**config.mk**
```make
export PLATFORM = asap7
export DESIGN_NAME = fetch_unit
export DESIGN_NICKNAME = d
export VERILOG_FILES = /design/src/rtl/fetch_unit.sv
export SDC_FILE = /design/constraint.sdc
export NUM_CORES = 1
export LEC_CHECK = 0
export BUFFER_PORTS_ARGS = -buffer_cell BUFx2_ASAP7_75t_R
export CAP_MARGIN = 20
export CORE_MARGIN = 1
export CORE_UTILIZATION = 40
export CORNER = TC
export DETAILED_ROUTE_END_ITERATION = 6
export PLACE_DENSITY = 0.71
export SLEW_MARGIN = 20
export SYNTH_ARGS = -nofsm -noshare
export SYNTH_HDL_FRONTEND = slang
export SYNTH_SLANG_ARGS = --single-unit
```
**constraint.sdc**
```tcl
# times in ps, capacitances in fF
create_clock -name clk -period 600 [get_ports clk]
set_input_delay 30 -clock clk [delete_from_list [all_inputs] [get_ports clk]]
set_output_delay 30 -clock clk [all_outputs]
set_load 1 [all_outputs]
```
**src/rtl/fetch_unit.sv**
```systemverilog
// fetch_unit: instruction fetch front end with a credit-limited request port,
// an in-flight address queue and a DEPTH-entry instruction buffer.
// Ports:
//   clk, reset_n                    clock, async active-low reset
//   pc / next_pc / pc_enable        external PC register interface
//   imem_req_valid/ready/addr       fetch request channel (addr == pc)
//   imem_resp_valid/data            in-order response channel, no backpressure
//   redirect_valid/target           branch/jump redirect pulse
//   if_valid/ready/instr/pc         buffered instruction towards decode
module fetch_unit #(
  parameter int unsigned DEPTH = 2
) (
  input  logic        clk,
  input  logic        reset_n,
  input  logic [31:0] pc,
  output logic [31:0] next_pc,
  output logic        pc_enable,
  output logic        imem_req_valid,
  input  logic        imem_req_ready,
  output logic [31:0] imem_addr,
  input  logic        imem_resp_valid,
  input  logic [31:0] imem_resp_data,
  input  logic        redirect_valid,
  input  logic [31:0] redirect_target,
  output logic        if_valid,
  input  logic        if_ready,
  output logic [31:0] if_instr,
  output logic [31:0] if_pc
);

  localparam int unsigned CW = $clog2(DEPTH + 1);
  localparam int unsigned PW = (DEPTH > 1) ? $clog2(DEPTH) : 1;
  localparam logic [CW:0] DEPTH_C = (CW + 1)'(DEPTH);

  typedef enum logic {
    ST_FETCH = 1'b0,
    ST_FLUSH = 1'b1
  } state_e;

  state_e        state_q, state_d;
  logic [CW-1:0] count_q, count_d;
  logic [CW-1:0] inflight_q, inflight_d;
  logic [CW-1:0] drop_q, drop_d;
  logic [PW-1:0] head_q, head_d, tail_q, tail_d;
  logic [PW-1:0] aq_wr_q, aq_wr_d, aq_rd_q, aq_rd_d;

  logic [31:0] buf_instr_q [DEPTH];
  logic [31:0] buf_pc_q    [DEPTH];
  logic [31:0] aq_mem_q    [DEPTH];

  logic resp_live, credit_ok, req_ok, accept, push, pop;
  logic unused_tgt_lsb;

  function automatic logic [PW-1:0] ptr_inc(input logic [PW-1:0] p);
    return (p == PW'(DEPTH - 1)) ? '0 : p + PW'(1);
  endfunction

  // Request/PC side; outputs are forced idle while reset is held.
  assign resp_live      = imem_resp_valid && (inflight_q != '0);
  assign credit_ok      = ({1'b0, inflight_q} + {1'b0, count_q}) < DEPTH_C;
  assign req_ok         = (state_q == ST_FETCH) && !redirect_valid && credit_ok;
  assign accept         = req_ok && imem_req_ready;
  assign imem_req_valid = reset_n && req_ok;
  assign pc_enable      = reset_n && (redirect_valid || accept);
  assign next_pc        = redirect_valid ? {redirect_target[31:2], 2'b00} : pc + 32'd4;
  assign imem_addr      = pc;
  assign unused_tgt_lsb = ^redirect_target[1:0];

  // Decode side reads only registered buffer state.
  assign if_valid = (count_q != '0);
  assign if_instr = buf_instr_q[head_q];
  assign if_pc    = buf_pc_q[head_q];

  // Next-state logic for FSM, occupancy counters and queue pointers.
  always_comb begin
    state_d    = state_q;
    count_d    = count_q;
    drop_d     = drop_q;
    head_d     = head_q;
    tail_d     = tail_q;
    aq_wr_d    = aq_wr_q;
    aq_rd_d    = aq_rd_q;
    push       = 1'b0;
    pop        = 1'b0;
    inflight_d = inflight_q + CW'(accept) - CW'(resp_live);

    if (accept)    aq_wr_d = ptr_inc(aq_wr_q);
    if (resp_live) aq_rd_d = ptr_inc(aq_rd_q);

    unique case (state_q)
      ST_FETCH: begin
        if (redirect_valid) begin
          // Everything still in flight belongs to the old path.
          head_d  = '0;
          tail_d  = '0;
          count_d = '0;
          drop_d  = inflight_q - CW'(resp_live);
          state_d = (drop_d != '0) ? ST_FLUSH : ST_FETCH;
        end else begin
          push = resp_live;
          pop  = if_valid && if_ready;
          if (push) tail_d = ptr_inc(tail_q);
          if (pop)  head_d = ptr_inc(head_q);
          count_d = count_q + CW'(push) - CW'(pop);
        end
      end
      ST_FLUSH: begin
        if (redirect_valid) begin
          head_d  = '0;
          tail_d  = '0;
          count_d = '0;
        end
        if (resp_live) drop_d = drop_q - CW'(1);
        state_d = (drop_d == '0) ? ST_FETCH : ST_FLUSH;
      end
      default: state_d = ST_FETCH;
    endcase
  end

  // Control state registers.
  always_ff @(posedge clk or negedge reset_n) begin
    if (!reset_n) begin
      state_q    <= ST_FETCH;
      count_q    <= '0;
      inflight_q <= '0;
      drop_q     <= '0;
      head_q     <= '0;
      tail_q     <= '0;
      aq_wr_q    <= '0;
      aq_rd_q    <= '0;
    end else begin
      state_q    <= state_d;
      count_q    <= count_d;
      inflight_q <= inflight_d;
      drop_q     <= drop_d;
      head_q     <= head_d;
      tail_q     <= tail_d;
      aq_wr_q    <= aq_wr_d;
      aq_rd_q    <= aq_rd_d;
    end
  end

  // Data storage; contents are qualified by the pointers/counters above.
  always_ff @(posedge clk) begin
    if (push) begin
      buf_instr_q[tail_q] <= imem_resp_data;
      buf_pc_q[tail_q]    <= aq_mem_q[aq_rd_q];
    end
    if (accept) aq_mem_q[aq_wr_q] <= imem_addr;
  end

endmodule

```
**asap7_excerpts/config.mk**
```make
# Some lines of asap7/config.mk
# The design's config.mk overrides what is set with ?=.
export DONT_USE_CELLS          = *x1p*_ASAP7* *xp*_ASAP7*
export DONT_USE_CELLS          += SDF* ICG*
export IO_PLACER_H             ?= M4
export IO_PLACER_V             ?= M5
export MIN_ROUTING_LAYER       ?= M2
export MIN_CLK_ROUTING_LAYER   ?= M4
export MAX_ROUTING_LAYER       ?= M7
```
**asap7_excerpts/tech.lef**
```lef
# Some lines of asap7/lef/asap7_tech_1x_201209.lef
LAYER M1
  TYPE ROUTING ;
  DIRECTION VERTICAL ;
  PITCH 0.036 ;
  WIDTH 0.018 ;
END M1
LAYER M2
  TYPE ROUTING ;
  DIRECTION HORIZONTAL ;
  WIDTH 0.018 ;
  PITCH 0.045 0.036 ;
END M2
LAYER M3
  TYPE ROUTING ;
  DIRECTION VERTICAL ;
  PITCH 0.036 ;
  WIDTH 0.018 ;
END M3
LAYER M4
  TYPE ROUTING ;
  DIRECTION HORIZONTAL ;
  PITCH 0.048 ;
  WIDTH 0.024 ;
END M4
LAYER M5
  TYPE ROUTING ;
  DIRECTION VERTICAL ;
  PITCH 0.048 ;
  WIDTH 0.024 ;
END M5
LAYER M6
  TYPE ROUTING ;
  DIRECTION HORIZONTAL ;
  PITCH 0.064 ;
  WIDTH 0.032 ;
END M6
LAYER M7
  TYPE ROUTING ;
  DIRECTION VERTICAL ;
  PITCH 0.064 ;
  WIDTH 0.032 ;
  TYPE ROUTING ;
  DIRECTION VERTICAL ;
END M7
# Some lines of asap7/lef/asap7sc7p5t_28_R_1x_220121a.lef
SITE asap7sc7p5t
  CLASS CORE ;
  SIZE 0.054 BY 0.270 ;
END asap7sc7p5t
```
**asap7_excerpts/setRC.tcl**
```tcl
# Some lines of asap7/setRC.tcl
# Resistance in kohm and capacitance in fF, per um of wire. Final timing uses extracted values instead.
set_layer_rc -layer M2 -resistance 4.62311E-02 -capacitance 1.84542E-01
set_layer_rc -layer M3 -resistance 3.63251E-02 -capacitance 1.53955E-01
set_layer_rc -layer M4 -resistance 2.03083E-02 -capacitance 1.89434E-01
set_layer_rc -layer M5 -resistance 1.93005E-02 -capacitance 1.71593E-01
set_layer_rc -layer M6 -resistance 1.18619E-02 -capacitance 1.76146E-01
set_layer_rc -layer M7 -resistance 1.25311E-02 -capacitance 1.47030E-01
set_wire_rc -signal -resistance 3.23151E-02 -capacitance 1.73323E-01
set_wire_rc -clock -resistance 5.13971E-02 -capacitance 1.44549E-01
```
**asap7_excerpts/cells.lib**
```liberty
/* Excerpt of the cell library that the flow read, with its values unchanged. It holds, for a
   selection of cell families, the type with the most instances after synthesis of run 1. It also
   covers part of the worst setup path after synthesis of run 1. Some of that path's arcs have their
   delay table, with only the index points near the path's slews and loads. Units and nominal
   conditions, the same in each file, are given once. Everything else is left out. */
/* asap7/lib/NLDM/asap7sc7p5t_AO_RVT_TT_nldm_211120.lib.gz */
library (asap7sc7p5t_AO_RVT_TT_nldm_211120) {
  delay_model : table_lookup;
  capacitive_load_unit (1,ff);
  leakage_power_unit : "1pW";
  time_unit : "1ps";
  voltage_unit : "1V";
  nom_temperature : 25;
  nom_voltage : 0.7;
  operating_conditions (PVT_0P7V_25C) {
    process : 1;
    temperature : 25;
    voltage : 0.7;
  }
  cell (AO21x1_ASAP7_75t_R) {
    area : 0.08748;
    leakage_power () {
      value : 121.333;
    }
    pin (Y) {
      direction : output;
      function : "(A1 * A2) + (B)";
    }
    pin (A1) {
      direction : input;
      capacitance : 0.556025;
    }
    pin (A2) {
      direction : input;
      capacitance : 0.57002;
    }
    pin (B) {
      direction : input;
      capacitance : 0.570737;
    }
  }
}
/* asap7/lib/NLDM/asap7sc7p5t_INVBUF_RVT_TT_nldm_220122.lib.gz */
library (asap7sc7p5t_INVBUF_RVT_TT_nldm_211120) {
  lu_table_template (delay_template_7x7_x1) {
    variable_1 : input_net_transition;
    variable_2 : total_output_net_capacitance;
  }
  cell (BUFx6f_ASAP7_75t_R) {
    area : 0.1458;
    pin (Y) {
      direction : output;
      function : "A";
      timing () {
        related_pin : "A";
        timing_sense : positive_unate;
        timing_type : combinational;
        cell_rise (delay_template_7x7_x1) {
          index_1 ("10, 20, 40");
          index_2 ("2.88, 5.76, 11.52");
          values ( \
            "16.4199, 18.8364, 23.095", \
            "19.7255, 22.1322, 26.3731", \
            "24.7103, 27.1907, 31.4782" \
          );
        }
      }
    }
    pin (A) {
      direction : input;
      capacitance : 1.20287;
    }
  }
  cell (INVx1_ASAP7_75t_R) {
    area : 0.04374;
    leakage_power () {
      value : 51.1588;
    }
    pin (Y) {
      direction : output;
      function : "!A";
    }
    pin (A) {
      direction : input;
      capacitance : 0.619928;
    }
  }
}
/* asap7/lib/NLDM/asap7sc7p5t_OA_RVT_TT_nldm_211120.lib.gz */
library (asap7sc7p5t_OA_RVT_TT_nldm_211120) {
  lu_table_template (delay_template_7x7_x1) {
    variable_1 : input_net_transition;
    variable_2 : total_output_net_capacitance;
  }
  cell (OA21x2_ASAP7_75t_R) {
    area : 0.10206;
    pin (Y) {
      direction : output;
      function : "(A1 * B) + (A2 * B)";
      timing () {
        related_pin : "A2";
        timing_sense : positive_unate;
        timing_type : combinational;
        cell_rise (delay_template_7x7_x1) {
          index_1 ("10, 20, 40");
          index_2 ("1.44, 2.88");
          values ( \
            "21.9589, 25.6327", \
            "25.0815, 28.7889", \
            "30.4579, 34.2161" \
          );
        }
      }
    }
    pin (A1) {
      direction : input;
      capacitance : 0.554684;
    }
    pin (A2) {
      direction : input;
      capacitance : 0.584891;
    }
    pin (B) {
      direction : input;
      capacitance : 0.572654;
    }
  }
}
/* asap7/lib/NLDM/asap7sc7p5t_SEQ_RVT_TT_nldm_220123.lib */
library (asap7sc7p5t_SEQ_RVT_TT_nldm_220123) {
  lu_table_template (delay_template_7x7) {
    variable_1 : input_net_transition;
    variable_2 : total_output_net_capacitance;
  }
  cell (DFFASRHQNx1_ASAP7_75t_R) {
    area : 0.37908;
    pin (QN) {
      direction : output;
      function : "IQN";
      timing () {
        related_pin : "CLK";
        timing_sense : non_unate;
        timing_type : rising_edge;
        cell_fall (delay_template_7x7) {
          index_1 ("5, 10, 20");
          index_2 ("0.72, 1.44");
          values ( \
            "52.3163, 58.133", \
            "54.0278, 59.8579", \
            "57.3852, 63.2169" \
          );
        }
      }
    }
    pin (CLK) {
      direction : input;
      capacitance : 0.462899;
    }
    pin (D) {
      direction : input;
      capacitance : 0.561679;
    }
    pin (RESETN) {
      direction : input;
      capacitance : 0.73979;
    }
    pin (SETN) {
      direction : input;
      capacitance : 1.07945;
    }
    ff (IQN,IQNN) {
      clear : "!SETN";
      clocked_on : "CLK";
      next_state : "!D";
      preset : "!RESETN";
    }
  }
  cell (DFFHQNx1_ASAP7_75t_R) {
    area : 0.2916;
    leakage_power () {
      value : 229.737;
    }
    pin (QN) {
      direction : output;
      function : "IQN";
    }
    pin (CLK) {
      direction : input;
      capacitance : 0.474736;
    }
    pin (D) {
      direction : input;
      capacitance : 0.558822;
    }
    ff (IQN,IQNN) {
      clocked_on : "CLK";
      next_state : "!D";
    }
  }
}
/* asap7/lib/NLDM/asap7sc7p5t_SIMPLE_RVT_TT_nldm_211120.lib.gz */
library (asap7sc7p5t_SIMPLE_RVT_TT_nldm_211120) {
  lu_table_template (delay_template_7x7_x1) {
    variable_1 : input_net_transition;
    variable_2 : total_output_net_capacitance;
  }
  cell (NAND2x2_ASAP7_75t_R) {
    area : 0.1458;
    pin (Y) {
      direction : output;
      function : "(!A) + (!B)";
      timing () {
        related_pin : "A";
        timing_sense : negative_unate;
        timing_type : combinational;
        cell_rise (delay_template_7x7_x1) {
          index_1 ("10, 20");
          index_2 ("2.88, 5.76, 11.52");
          values ( \
            "14.9962, 20.89, 32.3737", \
            "18.69, 24.5359, 36.0475" \
          );
        }
      }
    }
    pin (A) {
      direction : input;
      capacitance : 1.92205;
    }
    pin (B) {
      direction : input;
      capacitance : 2.03952;
    }
  }
  cell (NOR2x1_ASAP7_75t_R) {
    area : 0.08748;
    leakage_power () {
      value : 82.0628;
    }
    pin (Y) {
      direction : output;
      function : "(!A * !B)";
    }
    pin (A) {
      direction : input;
      capacitance : 1.00136;
    }
    pin (B) {
      direction : input;
      capacitance : 1.01718;
    }
  }
}
```
-- The excerpt's cells in the synthesized netlist of run 1
- cells by type (cell type ; number ; total area (µm²)):
    DFFHQNx1 ; 192 ; 55.987
    AO21x1 ; 138 ; 12.072
    NOR2x1 ; 138 ; 12.072
    INVx1 ; 137 ; 5.992
    OA21x2 ; 135 ; 13.778
    BUFx6f ; 17 ; 2.479
    DFFASRHQNx1 ; 11 ; 4.170
    NAND2x2 ; 2 ; 0.292
    other types (32) ; 479 ; 49.922
    all cells ; 1249 ; 156.764

-- Slew, load and delay along the worst setup path after synthesis of run 1
No wires, ideal clock.
- kind: reg2reg
- launch clock arrival: 0.0 ps
- arcs (cell type ; arc ; edge in and out ; input transition (ps) ; fanout ; load capacitance (fF) ; cell delay (ps) ; output arrival (ps)):
    DFFASRHQNx1 ; CLK->QN ; rise->fall ; 0.0 ; 1 ; 1.20 ; 54.5 ; 54.5
    BUFx6f ; A->Y ; fall->fall ; 25.6 ; 8 ; 6.49 ; 25.7 ; 80.2
    NAND2x2 ; A->Y ; fall->rise ; 12.5 ; 8 ; 6.06 ; 22.4 ; 102.5
    AND5x2 ; E->Y ; rise->rise ; 33.6 ; 1 ; 1.20 ; 44.4 ; 146.9
    BUFx6f ; A->Y ; rise->rise ; 16.1 ; 10 ; 11.16 ; 24.8 ; 171.8
    BUFx12f ; A->Y ; rise->rise ; 20.6 ; 10 ; 10.73 ; 22.6 ; 194.3
    BUFx6f ; A->Y ; rise->rise ; 13.5 ; 10 ; 5.59 ; 19.9 ; 214.2
    OA21x2 ; A2->Y ; rise->rise ; 12.6 ; 1 ; 0.56 ; 20.5 ; 234.7
- arrival time: 234.7 ps
- data required time: 582.6 ps
- path slack: 347.9 ps

==> results by group, run 1 <==
Outcome
  • Outcome: finished, final reports clean

Timing
  • Max Slew Vio Count: 0
  • Slew headroom: about a third
  • Final worst-path cycle share: a little over two thirds
  • Slew @ Worst Pin: 219.0 ps
  • Hold_ws: between 6 and 7 ps
  • Setup TNS: 0 ps
  • Final setup vio count: 0
  • Final Skew: 8.045 ps
  • Minimum clock period: around 420 ps
  • Final Hold Viols: 0
  • FMAX: ~2400 MHz
  • Unrepaired setup endpoints after global routing: false

Detailed routing
  • DRT Pass-1 Iters: 4
  • Total number of vias: roughly 12000
  • DRT iter0 DRCs: around 230
  • Drt total wl: ~3400 microns
  • Vias/cell: approximately 6.5
  • DR DRC count: 0
  • Final ANT Viol Nets: 0
  • Wire per inst: slightly below 2 microns

Global route
  • Most Crowded Layer GR: M2
  • GR Util M4: 3.778%
  • Gr ovfl total: 0
  • M3 global-route usage: between 15 and 20%
  • Pin count of the biggest net entering global routing: between 60 and 70
  • GR Util M2: roughly a fifth
  • GRT Total Usage: about 8.5%
  • Number of global-route vias before repair: between 10000 and 15000
  • First-pass GRT wire length: around 5400 microns

Layout
  • Most frequent cells in the layout: 433 x BUFx2, 192 x DFFHQNx1, 138 x NOR2x1, 138 x AO21x1, 137 x INVx1
  • Core Util, Final: roughly half
  • Ant. Diodes: 0
  • NumNets Final: 1706
  • Most common cell after layout, fill and taps aside: BUFx2
  • Syn-to-layout area delta: 20.28%
  • Filler instances: around 1900
  • Ratio of cells with drive above 1 in the final layout: between 40% and 50%

Worst setup path
  • Req. time, crit path: 570 ps
  • Critical path class: reg2out
  • CP Launch Type: flip-flop
  • Critical path buffers and inverters: 1
  • Worst setup EP type: primary output
  • CP arrival: just under 400 ps
  • CP Cell Sequence: AND2x2 -> AND5x2 -> OA21x2 -> BUFx2
  • CP max stage delay: around 100 ps
  • Slowest cell on the critical path: DFFASRHQNx1
  • Crit path max-delay family: simple AND/OR/NAND/NOR gates
  • Critical path fanouts, max: 35

CTS
  • Max H-tree Level: 1
  • Clock Sinks: around 200
  • CTS Buf Count: 24
  • Post-CTS sizing: 0
  • Max clock buf depth: 3
  • Clock latency on the worst-skew pair: 97 ps
  • Postcts setup bufs: 0
  • Reg clk slew, reported paths: between 15 and 20 ps
  • CTS tree: done
  • Clk root buf: BUFx4

Yosys
  • Mean Syn Cell Area: roughly 0.13 sq um
  • Async S/R FF share, synth: 5.419%
  • Synth unique cells: 40
  • Post-Synthesis Cells: around 1200
  • Most common flop cell mapped by yosys: DFFHQNx1
  • Register area share after synthesis: around two fifths
  • Mapped cell area: 156.8 sq um
  • Number of synthesized register bits: around 200
  • Synth warn: 1

Floorplan
  • # rows: 73
  • Ports: ~230
  • Die H: ~22 microns
  • Starting density of the core: between 40% and 50%
  • Die area: roughly 480 sq um
  • DIE WIDTH: around 22 microns
  • Core ar.: roughly 400 sq um

Worst hold path
  • Hold/Removal Path Class: in2reg

Place
  • IO buf count: 230
  • Detail Placement HPWL: 2237 microns
  • Routability congestion estimate: ~0.55

Pwr
  • PwrDens: about 11000 nW/um^2
  • Worst IR drop on VDD: 3.576 mV
  • Leak: approximately 150 nW

Run
  • Max-cap viol count: 0
-- area by class of cell --
cell class / count / area (sq um) / area share [%]
inverter: 137 / 5.992 / 3.178
tap: 146 / 4.257 / 2.258
multi-input combinational: 786 / 78.44 / 41.60
tie: 11 / 0.4811 / 0.2552
timing repair buffer: 441 / 32.72 / 17.35
sequential: 203 / 60.16 / 31.90
clock inverter: 1 / 0.07290 / 0.03866
clock buffer: 42 / 6.444 / 3.418
-- per-layer routing --
metal / wire length [microns] / up-vias
M1: - / 4770
M5: 86 / 0
M6: 0 / 0
M4: 409 / 102
M2: 1418 / 6066
M3: 1498 / 634
M7: 0 / -
-- worst register-to-register path, delay by kind of cell (launching register included) --
family                 cells  stage delay, ps
DFF                        1              92
buffers and inverters      2              88
AOI/OAI and AO/OA          1              24
and+or+nand+nor            3             184
-- cells by family after synthesis --
group	count (synthesis)	share of synthesized area [%]
AND/OR/NAND/NOR	416	24.88
other	1	0.02790
XOR/XNOR	22	2.260
AO/OA/AOI/OAI	348	22.90
buffers and inverters	259	11.56
flip-flops	203	38.37
-- synth_stat cells (all sizes together) (16+ instances only) --
master    n  share of area (%)
DFFHQN  192                 36
AO21    167                9.6
NOR2    139                7.8
INV     137                3.8
OA21    135                8.8
BUF     122                7.7
NAND2   106                6.0
AND3     52                2.9
OR3      32                1.8
AND2     29                1.6
AND4     23                1.6
AOI21    20                1.5
AND5     16                1.9
-- worst paths after layout --
path                                    start            endpoint  slack, ps  cells after the start
max in group asynchronous             reset_n           drop_q[0]        562                      6
setup reg to reg                inflight_q[0]  buf_instr_q[1][20]        203                      6
setup / recovery                      state_q           pc_enable        175                      4
min in group asynchronous             reset_n             aq_wr_q         15                      6
hold reg to reg               aq_mem_q[0][27]     aq_mem_q[0][27]         54                      1
hold / removal             imem_resp_data[26]  buf_instr_q[1][26]          7                      5
-- repair_timing --
action	4_1_cts	5_1_grt
setup endpoints to repair	0	0
endpoints found under the hold margin	142	4
hold buffers	192	4
-- state kept, by name, summed over array words and instances, names as in the netlist --
| name | count |
|---|---|
| buf_instr_q | 64 |
| aq_wr_q | 1 |
| aq_rd_q | 1 |
| tail_q | 1 |
| aq_mem_q | 64 |
| inflight_q | 2 |
| head_q | 1 |
| count_q | 2 |
| buf_pc_q | 64 |
| drop_q | 2 |
| state_q | 1 |
-- stage by stage --
stage	cells	area, sq um	total power, mW	setup slack [ps]
floorplan	1259	157.2	1.603	347.9
global placement	1528	167.8	1.746	172.4
detailed placement	1528	167.8	1.756	170.4
CTS	1763	188.3	2.145	167.2
global route	1767	188.6	2.222	151.1
finish	1767	188.6	2.139	175.0
-- power by group --
part,total (mW),switching (mW),internal [mW]
registers,0.895,0.142,0.754
clock network,0.344,0.142,0.202
logic,0.900,0.384,0.515
total,2.14,0.668,1.47
(Power assumes the default switching activity.)
==> inputs of run 2 (changes only) <==
--- a/config.mk
+++ b/config.mk
@@ -5,13 +5,14 @@
 export SDC_FILE = /design/constraint.sdc
 export NUM_CORES = 1
 export LEC_CHECK = 0
+export ABC_AREA = 1
 export BUFFER_PORTS_ARGS = -buffer_cell BUFx2_ASAP7_75t_R
 export CAP_MARGIN = 20
 export CORE_MARGIN = 1
 export CORE_UTILIZATION = 40
 export CORNER = TC
 export DETAILED_ROUTE_END_ITERATION = 6
-export PLACE_DENSITY = 0.71
+export PLACE_DENSITY = 0.73
 export SLEW_MARGIN = 20
 export SYNTH_ARGS = -nofsm -noshare
 export SYNTH_HDL_FRONTEND = slang
==> constraint.sdc (replaced) <==
# times in ps, capacitances in fF
create_clock -name clk -period 350 [get_ports clk]
set_input_delay 17.5 -clock clk [delete_from_list [all_inputs] [get_ports clk]]
set_output_delay 17.5 -clock clk [all_outputs]
set_load 1 [all_outputs]
==> results by group, run 2 <==
Outcome
  • Outcome: finished, final reports clean (unchanged)

Worst setup path
  • CP Depth: 4 (unchanged)
  • Critical path fanouts, max: 12 (was 35)
  • Worst setup EP type: primary output (unchanged)
  • CP arrival: 315 ps (was 395 ps)
  • Slowest cell on the critical path: DFFASRHQNx1 (unchanged)
  • CP max stage delay: 79 ps (was 102 ps)
  • CP Cell Sequence: INVx2 -> BUFx6f -> AOI21x1 -> BUFx2 (was AND2x2 -> AND5x2 -> OA21x2 -> BUFx2)
  • CP Launch Type: flip-flop (unchanged)
  • Req. time, crit path: 333 ps (was 570 ps)
  • Critical path class: reg2out (unchanged)
  • R2R cell count: 8 (was 6)
  • Critical path buffers and inverters: 3 (was 1)
  • Crit path max-delay family: buffers and inverters (was simple AND/OR/NAND/NOR gates)

Timing
  • Setup TNS: 0 ps (unchanged)
  • Minimum clock period: between 300 and 400 ps
  • Final setup vio count: 0 (unchanged)
  • Final worst-path cycle share: 94.92%
  • Hold_ws: 3.607 ps (was 6.555 ps)
  • FMAX: approximately 3000 MHz
  • Unrepaired setup endpoints after global routing: false (unchanged)
  • Slew @ Worst Pin: 176.9 ps (was 219.0 ps)
  • Final Hold Viols: 0 (unchanged)
  • Slew headroom: 44.72% (was 31.57%)
  • Max Slew Vio Count: 0 (unchanged)
  • Final Skew: 7.512 ps (was 8.045 ps)

Detailed routing
  • Total number of vias: 12100 (was 11570)
  • Drt total wl: 3619 microns (was 3412 microns)
  • Wire per inst: 1.948 microns (was 1.931 microns)
  • DRT iter0 DRCs: 186 (was 233)
  • Final ANT Viol Nets: 0 (unchanged)
  • DR DRC count: 0 (unchanged)
  • DRT Pass-1 Iters: 4 (unchanged)
  • Vias/cell: 6.511 (was 6.549)

Layout
  • Filler instances: 1856 (was 1932)
  • Syn-to-layout area delta: 26.31% (was 20.28%)
  • Ant. Diodes: 0 (unchanged)
  • NumNets Final: 1796 (was 1706)
  • Most frequent cells in the layout: 540 x BUFx2, 192 x DFFHQNx1, 188 x NOR2x1, 186 x AO21x1, 112 x AND2x2 (was 433 x BUFx2, 192 x DFFHQNx1, 138 x NOR2x1, 138 x AO21x1, 137 x INVx1)
  • Top flop regs: aq_mem_q x64, buf_instr_q x64, buf_pc_q x64 (unchanged)
  • Ratio of cells with drive above 1 in the final layout: 43.98% (was 45.84%)
  • Most common cell after layout, fill and taps aside: BUFx2 (unchanged)

Floorplan
  • Ports: 233 (unchanged)
  • Core ar.: 391.7 sq um (was 389.5 sq um)
  • Die H: 21.92 microns (was 21.80 microns)
  • DIE WIDTH: 21.92 microns (was 21.80 microns)
  • Die area: 480.4 sq um (was 475.1 sq um)
  • Starting density of the core: 40.52% (was 40.24%)
  • # rows: 73 (unchanged)

CTS
  • Clock Sinks: 203 (unchanged)
  • CTS tree: done (unchanged)
  • Reg clk slew, reported paths: 16 ps (about the same)
  • Clock latency on the worst-skew pair: 97 ps (about the same)
  • Clk root buf: BUFx4 (unchanged)
  • Max clock buf depth: 3 (unchanged)
  • CTS Buf Count: 24 (unchanged)
  • Max H-tree Level: 1 (unchanged)

Yosys
  • Synth unique cells: 28 (was 40)
  • Mapped cell area: 158.7 sq um (was 156.8 sq um)
  • Biggest area consumer among synthesized cells: DFFHQNx1 (unchanged)
  • Synth warn: 1 (unchanged)
  • Synth top area share: 35.28% (was 35.71%)
  • Number of synthesized register bits: 203 (unchanged)
  • Synth top area cells: DFFHQNx1 35%, NOR2x1 10%, AO21x1 10%, NAND3x1 6.8%, AND2x2 6.2% (was DFFHQNx1 36%, OA21x2 8.8%, AO21x1 7.7%, NOR2x1 7.7%, NAND2x1 5.8%)
  • Most common cell in the netlist: DFFHQNx1 (unchanged)
  • Synth top cells by count: 192 x DFFHQNx1, 189 x NOR2x1, 186 x AO21x1 (was 192 x DFFHQNx1, 138 x AO21x1, 138 x NOR2x1)
  • Post-Synthesis Cells: 1239 (was 1249)
  • Mean Syn Cell Area: 0.1281 sq um (was 0.1255 sq um)
  • Most common flop cell mapped by yosys: DFFHQNx1 (unchanged)
  • Async S/R FF share, synth: 5.419% (unchanged)
  • Register area share after synthesis: 37.91% (was 38.37%)

Global route
  • GRT Total Usage: 9.058% (was 8.497%)
  • First-pass GRT wire length: 5737 microns (was 5441 microns)
  • Pin count of the biggest net entering global routing: 66 (unchanged)
  • Gr ovfl total: 0 (unchanged)
  • Number of global-route vias before repair: 11630 (was 10970)

Place
  • Detail Placement HPWL: 2403 microns (was 2237 microns)
  • IO buf count: 230 (unchanged)
  • Routability congestion estimate: 0.5512 (was 0.5454)

Worst hold path
  • Worst hold path cell count: 5 (unchanged)
  • Hold/Removal Path Class: in2reg (unchanged)

Pwr
  • PwrDens: 18390 nW/um^2 (was 11340 nW/um^2)
  • Leak: 168.2 nW (was 152.0 nW)
  • Worst IR drop on VDD: 5.776 mV (was 3.576 mV)

Run
  • Max-cap viol count: 0 (unchanged)
-- run 2: cell types whose count changed in the layout (fill, tap and decap cells not counted), moves of 29 or more --
cell     change
OA21x2     -130
BUFx2      +107
AND2x2      +83
INVx1       -74
OAI21x1     +67
AOI21x1     +64
NAND3x1     +61
NOR2x1      +50
AO21x1      +48
AND3x1      -43
NAND2x1     -35
AO21x2      -29
-- run 2: kinds of logic after synthesis --
kind of cell	Yosys count	synth area share [%]
xor+xnor	26	2.627
compound gates	345	21.93
other cells	1	0.02756
flops	203	37.91
buf+inv	204	8.737
simple gates	460	28.77
-- run 2: layout make-up --
class | instances | area, sq um | area share [%]
clock buffers | 43 | 5.876 | 2.931
clock inverters | 1 | 0.07290 | 0.03637
inverters | 68 | 3.076 | 1.535
multi-input cells | 831 | 84.70 | 42.25
flip-flops and latches | 203 | 60.16 | 30.01
well taps | 146 | 4.257 | 2.124
tie cells | 11 | 0.4811 | 0.2400
repair buffers | 555 | 41.84 | 20.87
-- run 2: layer usage --
metal  global-route usage, %  wire length (microns)
M6                         0                      0
M3                     18.25                   1723
M7                         0                      0
M5                     2.678                    158
M2                     21.01                   1419
M4                     2.181                    318
-- run 2: worst paths after layout --
check,slack [ps],start,end
worst max-delay path,18,head_q,if_instr[17]
worst min-delay path,4,pc[26],aq_mem_q[1][26]
worst max register to register,23,inflight_q[0],buf_instr_q[0][16]
worst min register to register,50,aq_mem_q[0][27],aq_mem_q[0][27]
max in group asynchronous,315,reset_n,count_q[1]
min in group asynchronous,10,reset_n,tail_q
-- run 2: what timing repair did --
| action | CTS | global route |
|---|---|---|
| setup buffers | 2 | 1 |
| endpoints found under the hold margin | 148 | 2 |
| gates resized for setup | 0 | 1 |
| hold buffers | 296 | 2 |
| setup endpoints to repair | 63 | 4 |
-- run 2: power breakdown --
part | switching, mW | internal (mW) | leakage, nW | total (mW)
sequential | 0.226 | 1.29 | 45.4 | 1.51
clock | 0.240 | 0.303 | 7.60 | 0.543
combinational | 0.795 | 0.835 | 115 | 1.63
total | 1.26 | 2.43 | 168 | 3.69
-- run 2: through the flow --
stage,cell area (sq um),setup WS (ps),total power [mW],util (%),instances
4_1_cts,200.2,2.649,3.687,51.11,1855
6_report,200.5,17.80,3.687,51.18,1858
3_5_place_dp,172.5,54.93,3.043,44.03,1513
5_1_grt,200.5,4.596,3.825,51.18,1858
3_3_place_gp,172.5,56.74,3.021,44.03,1513
2_1_floorplan,159.1,63.87,2.718,-,1249
-- run 2: worst min-delay path: stages --
cell	delay, ps
BUFx2	15
BUFx2	26
BUFx2	27
NAND3x1	17
OAI21x1	9
==> inputs of run 3 (changes only) <==
--- a/config.mk
+++ b/config.mk
@@ -11,6 +11,7 @@
 export CORE_MARGIN = 1
 export CORE_UTILIZATION = 40
 export CORNER = TC
+export CTS_BUF_LIST = BUFx2_ASAP7_75t_R
 export DETAILED_ROUTE_END_ITERATION = 6
 export PLACE_DENSITY = 0.73
 export SLEW_MARGIN = 20
==> results by group, run 3 (synthesized netlist as in run 2, its figures left out) <==
Outcome
  • Outcome: finished, final reports clean (unchanged)

Pwr
  • Power, Total: 3.545 mW (was 3.687 mW)
  • PwrDens: 17790 nW/um^2 (was 18390 nW/um^2)
  • Worst IR drop on VDD: 5.035 mV (was 5.776 mV)
  • Leak: 165.3 nW (was 168.2 nW)

Layout
  • Most common cell after layout, fill and taps aside: BUFx2 (unchanged)
  • NumNets Final: 1814 (was 1796)
  • Most frequent cells in the layout: 589 x BUFx2, 192 x DFFHQNx1, 188 x NOR2x1, 186 x AO21x1, 112 x AND2x2 (was 540 x BUFx2, 192 x DFFHQNx1, 188 x NOR2x1, 186 x AO21x1, 112 x AND2x2)
  • Top flop regs: aq_mem_q x64, buf_instr_q x64, buf_pc_q x64 (unchanged)
  • Syn-to-layout area delta: 25.59% (was 26.31%)
  • Ant. Diodes: 0 (unchanged)
  • Post-route design area: 199.3 sq um (was 200.5 sq um)
  • Ratio of cells with drive above 1 in the final layout: 44.73% (was 43.98%)
  • Filler instances: 1899 (was 1856)

Timing
  • Slew @ Worst Pin: 179.1 ps (was 176.9 ps)
  • Setup TNS: 0 ps (unchanged)
  • Minimum clock period: 333.5 ps (was 332.2 ps)
  • FMAX: 2999 MHz (was 3010 MHz)
  • Unrepaired setup endpoints after global routing: false (unchanged)
  • Max Slew Vio Count: 0 (unchanged)
  • Final Hold Viols: 0 (unchanged)
  • Final setup margin: 16.52 ps (was 17.80 ps)
  • Slew headroom: 44.04% (was 44.72%)
  • Final worst-path cycle share: 95.28% (was 94.92%)
  • Final setup vio count: 0 (unchanged)
  • Hold_ws: 8.946 ps (was 3.607 ps)
  • Final Skew: 10.48 ps (was 7.512 ps)

Worst setup path
  • Slowest cell on the critical path: DFFASRHQNx1 (unchanged)
  • CP Launch Type: flip-flop (unchanged)
  • CP max stage delay: 80 ps (was 79 ps)
  • CP Cell Sequence: BUFx24 -> NOR2x1 -> AO21x1 -> BUFx2 (was INVx2 -> BUFx6f -> AOI21x1 -> BUFx2)
  • Critical R2R Launch: inflight_q[0] (unchanged)
  • Req. time, crit path: 333 ps (about the same)
  • Reg-to-Reg End: buf_instr_q[0][20] (was buf_instr_q[0][16])
  • Worst setup EP type: primary output (unchanged)
  • R2R setup slack: 25 ps (was 23 ps)
  • Crit path max-delay family: flip-flops (was buffers and inverters)
  • CP arrival: 316 ps (was 315 ps)
  • Critical path buffers and inverters: 2 (was 3)
  • Critical path fanouts, max: 65 (was 12)
  • R2R cell count: 8 (unchanged)
  • Critical path class: reg2out (unchanged)

Floorplan
  • Core ar.: 391.7 sq um (unchanged)
  • Die area: 480.4 sq um (unchanged)
  • Ports: 233 (unchanged)
  • DIE WIDTH: 21.92 microns (unchanged)
  • # rows: 73 (unchanged)
  • Die H: 21.92 microns (unchanged)
  • Starting density of the core: 40.52% (unchanged)

Global route
  • Number of global-route vias before repair: 11690 (was 11630)
  • GRT Total Usage: 9.122% (was 9.058%)
  • First-pass GRT wire length: 5762 microns (was 5737 microns)
  • Pin count of the biggest net entering global routing: 66 (unchanged)
  • Gr ovfl total: 0 (unchanged)

Detailed routing
  • Routed wl M3: 1731 microns (was 1723 microns)
  • Drt total wl: 3642 microns (was 3619 microns)
  • Vias/cell: 6.461 (was 6.511)
  • DRT iter0 DRCs: 192 (was 186)
  • M2 wire length: 1419 microns (unchanged)
  • Wire per inst: 1.936 microns (was 1.948 microns)
  • DR DRC count: 0 (unchanged)
  • DRT Pass-1 Iters: 4 (unchanged)
  • Wire length on M4: 325 microns (was 318 microns)
  • Total number of vias: 12150 (was 12100)
  • Final ANT Viol Nets: 0 (unchanged)

CTS
  • Max clock buf depth: 3 (unchanged)
  • Max H-tree Level: 2 (was 1)
  • Clk root buf: BUFx2 (was BUFx4)
  • CTS Buf Count: 36 (was 24)
  • CTS tree: done (unchanged)
  • Reg clk slew, reported paths: 27 ps (was 16 ps)
  • Clock latency on the worst-skew pair: 94 ps (was 97 ps)
  • Clock Sinks: 203 (unchanged)

Worst hold path
  • Hold/Removal Path Class: in2reg (unchanged)
  • Min-delay src: if_ready (was pc[26])
  • Hold endpoint: head_q (was aq_mem_q[1][26])
  • Worst hold path cell count: 6 (was 5)

Run
  • Max-cap viol count: 0 (unchanged)

Place
  • Dpl ws: 54.93 ps (unchanged)
  • Placed Area: 172.5 sq um (unchanged)
  • IO buf count: 230 (unchanged)
  • Routability congestion estimate: 0.5512 (unchanged)
  • Detail Placement HPWL: 2403 microns (unchanged)
## run 3: cell types whose count changed in the layout (fill, tap and decap cells not counted)
cell	before	now
INVx2	3	8
BUFx8	23	0
BUFx2	540	589
BUFx4	3	0
BUFx4f	4	0
BUFx10	1	0
## run 3: metal layers
| metal | share of wire, % | track usage [%] | vias to the layer above |
|---|---|---|---|
| M3 | 48 | 18.18 | 640 |
| M6 | 0 | 0 | 0 |
| M5 | 4.6 | 2.862 | 2 |
| M2 | 39 | 20.90 | 6428 |
| M1 | - | - | 4902 |
| M7 | 0 | 0 | - |
| M4 | 8.9 | 2.576 | 182 |
## run 3: stage by stage
step	std cells	utilization, %
floorplan	1249	-
global placement	1513	44.03
detailed placement	1513	44.03
CTS	1880	50.85
global route	1881	50.89
finish	1881	50.89
## run 3: where the power goes
part	switching (mW)	internal, mW
Sequential	0.225	1.28
Combinational	0.796	0.838
Clock	0.248	0.159
## run 3: worst max path at each step
stage | startpoint | to | slack, ps | depth (start not counted)
after global placement | inflight_q[0] | buf_pc_q[1][19] | 57 | 6
after floorplan | inflight_q[0] | buf_pc_q[0][10] | 64 | 8
final | head_q | if_pc[21] | 17 | 4
after detailed placement | inflight_q[0] | buf_pc_q[1][25] | 55 | 6
after global routing | head_q | if_instr[17] | 2 | 5
after CTS | inflight_q[0] | pc_enable | 2 | 5
## run 3: layout make-up
cell class | instances | area (sq um) | share of cell area, %
multi-input combinational | 831 | 84.70 | 42.49
sequential | 203 | 60.16 | 30.18
timing repair buffer | 561 | 42.28 | 21.21
tap | 146 | 4.257 | 2.136
clock buffer | 55 | 4.010 | 2.012
inverter | 68 | 3.076 | 1.543
tie | 11 | 0.4811 | 0.2414
clock inverter | 6 | 0.3645 | 0.1829
## run 3: repair_timing
item,4_1_cts,5_1_grt
setup endpoints to repair,63,15
resized for setup,0,1
pin swaps,0,0
setup buffers,2,1
hold endpoints to repair,148,0
hold buffers,304,0
## run 3: tightest hold or removal path, delay by kind of cell
| family | cells | cell delay [ps] |
|---|---|---|
| buffers and inverters | 3 | 46 |
| and+or+nand+nor | 3 | 55 |
